## src/rtl/timer_bank.sv

```systemverilog
// Bank of NCH down-counting timers driven by one shared tick prescaler.
// Define TIMER_BANK_RELOAD_EN to add per-channel reload registers (periodic mode).
module timer_bank #(
  parameter int TICK_DIV = 833333,
  parameter int NCH      = 2,
  parameter int WIDTH    = 8,
  parameter int SEL_W    = 4
) (
  input  logic             SYS_CLK,
  input  logic             reset,
  input  logic             pause,
  input  logic             wr_en,
  input  logic [SEL_W-1:0] wr_sel,
  input  logic             wr_tgt,
  input  logic [WIDTH-1:0] wr_data,
  input  logic [SEL_W-1:0] rd_sel,
  output logic [WIDTH-1:0] rd_value,
  output logic [NCH-1:0]   active,
  output logic [NCH-1:0]   expire,
  output logic             tick
);

  localparam int              CW      = (TICK_DIV > 1) ? $clog2(TICK_DIV) : 1;
  localparam logic [CW-1:0]   CNT_MAX = CW'(TICK_DIV - 1);

  logic [CW-1:0]    cnt_q, cnt_d;
  logic [WIDTH-1:0] value_q [NCH];
  logic [WIDTH-1:0] value_d [NCH];
  logic [NCH-1:0]   expire_q, expire_d;
  logic [NCH-1:0]   sel_hit;

`ifdef TIMER_BANK_RELOAD_EN
  logic [WIDTH-1:0] reload_q [NCH];
  logic [WIDTH-1:0] reload_d [NCH];
`endif

  // Prescaler: free-running 0..TICK_DIV-1, frozen while paused.
  always_comb begin
    tick  = (cnt_q == CNT_MAX) && !pause;
    cnt_d = cnt_q;
    if (!pause) begin
      cnt_d = (cnt_q == CNT_MAX) ? '0 : cnt_q + CW'(1);
    end
  end

  // Write interface: wr_en is a one-cycle strobe with no ready; every strobe
  // is accepted and lands at the next edge, out-of-range selects match nothing.
  always_comb begin
    for (int i = 0; i < NCH; i++) begin
      sel_hit[i] = wr_en && (wr_sel == SEL_W'(i));
    end
  end

  always_comb begin
    for (int i = 0; i < NCH; i++) begin
      value_d[i]  = value_q[i];
      expire_d[i] = 1'b0;
`ifdef TIMER_BANK_RELOAD_EN
      reload_d[i] = (sel_hit[i] && wr_tgt) ? wr_data : reload_q[i];
`endif
      if (sel_hit[i] && !wr_tgt) begin
        value_d[i] = wr_data;
      end else if (tick && (value_q[i] != '0)) begin
        if (value_q[i] == WIDTH'(1)) begin
          expire_d[i] = 1'b1;
`ifdef TIMER_BANK_RELOAD_EN
          // A zero reload register naturally degenerates to one-shot.
          value_d[i]  = reload_q[i];
`else
          value_d[i]  = '0;
`endif
        end else begin
          value_d[i] = value_q[i] - WIDTH'(1);
        end
      end
    end
  end

  always_ff @(posedge SYS_CLK or posedge reset) begin
    if (reset) begin
      cnt_q    <= '0;
      expire_q <= '0;
      for (int i = 0; i < NCH; i++) begin
        value_q[i] <= '0;
`ifdef TIMER_BANK_RELOAD_EN
        reload_q[i] <= '0;
`endif
      end
    end else begin
      cnt_q    <= cnt_d;
      expire_q <= expire_d;
      for (int i = 0; i < NCH; i++) begin
        value_q[i] <= value_d[i];
`ifdef TIMER_BANK_RELOAD_EN
        reload_q[i] <= reload_d[i];
`endif
      end
    end
  end

  always_comb begin
    rd_value = '0;
    for (int i = 0; i < NCH; i++) begin
      active[i] = (value_q[i] != '0);
      if (rd_sel == SEL_W'(i)) begin
        rd_value = value_q[i];
      end
    end
  end

  assign expire = expire_q;

endmodule

```

## config.mk

```make
export PLATFORM = asap7
export DESIGN_NAME = timer_bank
export DESIGN_NICKNAME = d
export VERILOG_FILES = /design/src/rtl/timer_bank.sv
export SDC_FILE = /design/constraint.sdc
export NUM_CORES = 1
export LEC_CHECK = 0
export BUFFER_PORTS_ARGS = -buffer_cell BUFx2_ASAP7_75t_R
export CELL_PAD_IN_SITES_DETAIL_PLACEMENT = 0
export CELL_PAD_IN_SITES_GLOBAL_PLACEMENT = 1
export CORE_AREA = 1 1 9.6 9.8
export CORNER = WC
export CTS_BUF_LIST = BUFx8_ASAP7_75t_R
export CTS_CLUSTER_DIAMETER = 10
export DETAILED_ROUTE_END_ITERATION = 7
export DIE_AREA = 0 0 10.6 10.8
export PLACE_DENSITY = 0.86
export REMOVE_ABC_BUFFERS = 1
export SYNTH_ARGS = -nofsm -noshare
export SYNTH_HDL_FRONTEND = slang
export SYNTH_SLANG_ARGS = --single-unit
```

## constraint.sdc

```tcl
# times in ps, capacitances in fF
create_clock -name SYS_CLK -period 630 [get_ports SYS_CLK]
set_input_delay 0 -clock SYS_CLK [delete_from_list [all_inputs] [get_ports SYS_CLK]]
set_output_delay 0 -clock SYS_CLK [all_outputs]
set_load 0.5 [all_outputs]
```

==> results of run 1 <==
-- area by class of cell --
class | count | area (um2)
flip-flops and latches | 38 | 14.4
inverters | 22 | 0.977
fillers | 384 | 32.8
tie cells | 38 | 1.66
clock buffers | 5 | 0.875
multi-input cells | 164 | 17.8
well taps | 64 | 1.87
clock inverters | 3 | 0.160
repair buffers | 43 | 3.13
-- critical path, delay by kind of cell, from the launching register on --
kind / cells / cell delay [ps]
buffers and inverters: 2 / 84
AND/OR/NAND/NOR: 3 / 245
flip-flops: 1 / 126
-- layer usage --
| metal | GRT usage (%) | vias up | wire length, um |
|---|---|---|---|
| M7 | 0 | - | 0 |
| M6 | 0 | 0 | 0 |
| M5 | 2.27 | 0 | 19 |
| M4 | 2.60 | 17 | 62 |
| M3 | 13.9 | 136 | 303 |
| M2 | 17.4 | 1396 | 263 |
| M1 | - | 948 | - |
-- registers in the layout (all words and copies together), names as in the netlist --
name and cells:
cnt_q 20, expire 2, value_q 16
-- synth_stat cells, drive strengths merged, types with 2 or more instances --
master / count / area [um2]
AND2: 17 / 1.49
AND3: 20 / 1.75
AND4: 18 / 1.84
AND5: 7 / 0.991
AO21: 14 / 1.24
AOI21: 2 / 0.233
AOI211: 2 / 0.350
BUF: 10 / 0.758
DFFASRHQN: 38 / 14.4
INV: 22 / 0.962
NAND2: 6 / 0.525
NOR2: 12 / 1.05
OA211: 3 / 0.350
OAI21: 4 / 0.467
OAI22: 9 / 1.31
OR2: 6 / 0.554
OR3: 11 / 0.962
OR4: 8 / 0.846
OR5: 2 / 0.248
XNOR2: 14 / 2.25
XOR2: 6 / 0.962
-- where the power goes --
part / internal [uW] / total (uW) / switching, uW / leakage (uW)
sequential: 67.8 / 89.4 / 21.5 / 0.0933
combinational: 28.7 / 46.9 / 17.9 / 0.289
clock: 22.1 / 41.1 / 19.0 / 0.0183
-- worst paths after layout --
| check | startpoint | end | cells after the start |
|---|---|---|---|
| worst min register to register | cnt_q[19] | cnt_q[19] | 2 |
| worst max register to register | cnt_q[4] | cnt_q[15] | 6 |
| min in group SYS_CLK | wr_sel[0] | value_q[15] | 3 |
| worst min-delay path | reset | value_q[0] | 2 |
| worst max-delay path | cnt_q[4] | tick | 5 |
| max in group asynchronous | reset | cnt_q[13] | 2 |
-- stage by stage --
stage | utilization [%] | power [uW] | setup slack, ps | instance area [um2]
after floorplan | - | 127 | 134 | 34.9
after global placement | 53.1 | 135 | 120 | 39.1
after detailed placement | 53.1 | 136 | 114 | 39.1
after CTS | 55.5 | 177 | 105 | 40.9
after global routing | 55.5 | 184 | 87.6 | 40.9
final | 55.5 | 177 | 106 | 40.9
-- repair_timing --
action | in CTS | in global routing
hold buffers | 10 | 0
hold endpoints to repair | 17 | 0
resized for setup | 0 | 0
-- kinds of logic after synthesis --
logic type      count (synthesis)  synth area share, %
compound gates                 35                 11.9
buf+inv                        32                 5.06
flops                          38                 42.4
simple gates                  109                 31.1
other cells                     1                0.129
xor+xnor                       20                 9.43
==> impl_metrics.toml, run 1 <==
[outcome]
status = "complete, no violations"

[floorplanning]
die_w_um = 10.6
row_count = 32
core_area_um2 = 73.7
num_io_pins = 34
start_util_pct = 46.1
fp.dieH_um = 10.8
dieArea_um2 = 114

[grt]
grt_pass1_vias = 2251
grt_usage_pct = 7.34
grt_overflow = 0
grt_pass1_wl_um = 1060
grt_max_degree = 39

[synth]
async_reset_ff_share_pct = 100
netlist_area_um2 = 34.0
synth_flop_cell = "DFFASRHQNx1"
ys.warnings.count = 1
synth.ff_latch_count = 38
synthCells = 235
yosysSeqAreaShare_pct = 42.4
syn_avg_cell_area_um2 = 0.145
synth_cell_types = 31

[drt]
wl_per_cell_um = 1.72
drtIter0Drc = 23
drt-vias-per-instance = 6.62
drc = 0
antenna_left = 0
drtPass1Iterations = 3
drt_wl_total_um = 648
vias = 2497

[placement]
port_buffers = 33
dp.cells = 359
dp_hpwl_um = 486
place.gp.congestion = 0.562

[finish]
area_growth_pct = 20.3
final_cells = 377
final_common_cell = "BUFx2"
layout_common_cells = "BUFx2 (43), DFFASRHQNx1 (38), TIEHIx1 (38)"
drive_gt1_share_pct = 32.6
n_antenna_cell = 0
fin_nets = 333

[worst_setup_path]
path_class = "reg -> out"
r2r_slack_ps = 109
max_stage_delay_ps = 126
required_ps = 630
worstPathCellList = "INVx1 > AND4x1 > AND5x1 > AND3x1 > BUFx2"
cp_max_fo = 11
critPathCaptureType = "output port"
slowest_stage = "DFFASRHQNx1"
cp.arrival_ps = 524
cp-start-kind = "register"

[sta]
max_freq_ghz = 1.91
grt_setup_unrepaired = "no"
finalCriticalPeriod_ps = 524
worstMarginPinSlew_ps = 252
fin_setup_tns_ps = 0
finalSetupViolCount = 0
hold_slack_ps = 0.433
finalMaxSlewViolations = 0
hold_viol = 0
final.setup_skew_ps = 3.14
min_period_over_period_pct = 83.2
maxSlewHeadroom_pct = 21.2

[clocking]
cts_tree = "done"
clockBufferDepth = 2
htree_levels = 2
cts.sinks = 38
cts_setup_buffers = 0
clk_pin_slew_worst_paths_ps = 23
clk_latency_ps = 67
cts_made_buffers = 5
clockRootBuffer = "BUFx8"

[power]
ir_worst_vdd_mv = 1.38
power_density_nw_per_um2 = 4340
p_leak_uw = 0.400

[min_path]
min_path_type = "in -> async"

[job]
maxCapViolCount = 0
Note: power is estimated with default switching activity, not from simulation.
==> run 2, diff against run 1 <==
clock period = 520 ps   (was 630 ps; I/O delays follow)
==> impl_metrics.toml, run 2 (synthesis results as in run 1) <==
[sta]
max_freq_ghz = 2.06
finalSetupViolCount = 0
finalMaxSlewViolations = 0
maxSlewHeadroom_pct = 17.3
worstMarginPinSlew_ps = 265
grt_setup_unrepaired = "no"
fin_setup_tns_ps = 0
hold_viol = 1
final.setup_skew_ps = 2.87
finalCriticalPeriod_ps = 486
hold_slack_ps = -0.432
min_period_over_period_pct = 93.4

[finish]
fillers = 422
largest_reg_flops = 20
n_antenna_cell = 0
seqCellArea_um2 = 14.4
area_growth_pct = 23.4
fin_nets = 347
final_common_cell = "BUFx2"
multi_input_area_um2 = 17.8
drive_gt1_share_pct = 36.0
layout_common_cells = "BUFx2 (57), DFFASRHQNx1 (38), TIEHIx1 (38)"
regMostFlops = "cnt_q"
finalCoreUtilization_pct = 56.9

[floorplanning]
fp.dieH_um = 10.8
row_count = 32
die_w_um = 10.6
num_io_pins = 34
start_util_pct = 46.1
dieArea_um2 = 114
core_area_um2 = 73.7

[placement]
port_buffers = 33
dp_hpwl_um = 528
place.gp.congestion = 0.558

[job]
maxCapViolCount = 0

[worst_setup_path]
path_class = "reg -> reg"
required_ps = 557
critPathCaptureType = "register"
crit_family = "simple AND/OR/NAND/NOR gates"
cp_num_buf_inv = 0
cp.arrival_ps = 523
crit_cells = 5
r2r_slack_ps = 34
cpMostUsedCell = "OR4x1"
cp-start-kind = "register"
slowest_stage = "DFFASRHQNx1"
max_stage_delay_ps = 110
cp_max_fo = 5
worstPathCellList = "OR5x2 > OR4x2 > OR4x1 > OR4x1 > AOI21x1"
r2r_cells = 5

[grt]
grt_usage_pct = 7.79
grt_max_degree = 39
grt_overflow = 0
grt_pass1_wl_um = 1110
grt_pass1_vias = 2301

[drt]
drt_wl_total_um = 690
drtIter0Drc = 35
vias = 2608
dr_wl_m3_um = 326
drt-vias-per-instance = 6.70
drt-m2-wl_um = 266
antenna_left = 0
wl_per_cell_um = 1.77
drc = 0
wl_m4_um = 73
drtPass1Iterations = 3

[outcome]
violations = "hold timing"
status = "finished, violations left"

[clocking]
clockBufferDepth = 2
clk_latency_ps = 66
cts_tree = "done"
clockRootBuffer = "BUFx8"
cts.sinks = 38
cts_setup_buffers = 0
cts_made_buffers = 5
clk_pin_slew_worst_paths_ps = 21
htree_levels = 2

[power]
p_leak_uw = 0.421
ir_worst_vdd_mv = 1.72
power_density_nw_per_um2 = 5360

[min_path]
min_path_type = "in -> async"
## run 2: routing by layer
| layer | track usage (%) | part of all wire [%] | up-vias |
|---|---|---|---|
| M2 | 18.6 | 39 | 1433 |
| M5 | 2.87 | 3.3 | 0 |
| M4 | 2.21 | 11 | 21 |
| M7 | 0 | 0 | - |
| M6 | 0 | 0 | 0 |
| M1 | - | - | 974 |
| M3 | 14.6 | 47 | 180 |
## run 2: final timing paths
path | from | end
worst max register to register | cnt_q[3] | cnt_q[19]
max in group asynchronous | reset | cnt_q[18]
worst min-delay path | reset | value_q[6]
min in group SYS_CLK | wr_sel[0] | value_q[15]
worst max-delay path | cnt_q[3] | cnt_q[19]
worst min register to register | cnt_q[19] | cnt_q[19]
## run 2: worst register-to-register path, stage delays in order, from the launching register on
cell and delay [ps]:
DFFASRHQNx1 110, OR5x2 107, OR4x2 75, OR4x1 75, OR4x1 68, AOI21x1 21
## run 2: what timing repair did
| item | CTS | global route |
|---|---|---|
| hold endpoints to repair | 17 | 0 |
| gates resized for setup | 0 | 1 |
| setup endpoints to repair | 0 | 1 |
| hold buffers | 10 | 0 |
## run 2: cell type report
cell class                 instances  area share (%)
clock buffer                       6            2.50
sequential                        38            34.3
timing repair buffer              57            9.90
tie                               38            3.96
inverter                          22            2.33
multi-input combinational        164            42.5
tap                               64            4.45
## run 2: per-stage QoR
stage,setup slack [ps],cells,power [uW],area [um2]
6_report,34.2,389,225,42.0
5_1_grt,22.3,389,233,42.0
4_1_cts,12.3,389,225,41.9
3_5_place_dp,37.5,373,173,40.2
3_3_place_gp,46.3,373,171,40.2
2_1_floorplan,23.6,262,153,34.9
## run 2: where the power goes
group	total (uW)	switching [uW]	internal, uW
registers	99.6	17.3	82.2
clock network	51.8	21.2	30.6
logic	73.6	32.8	40.5
total	225	71.3	153
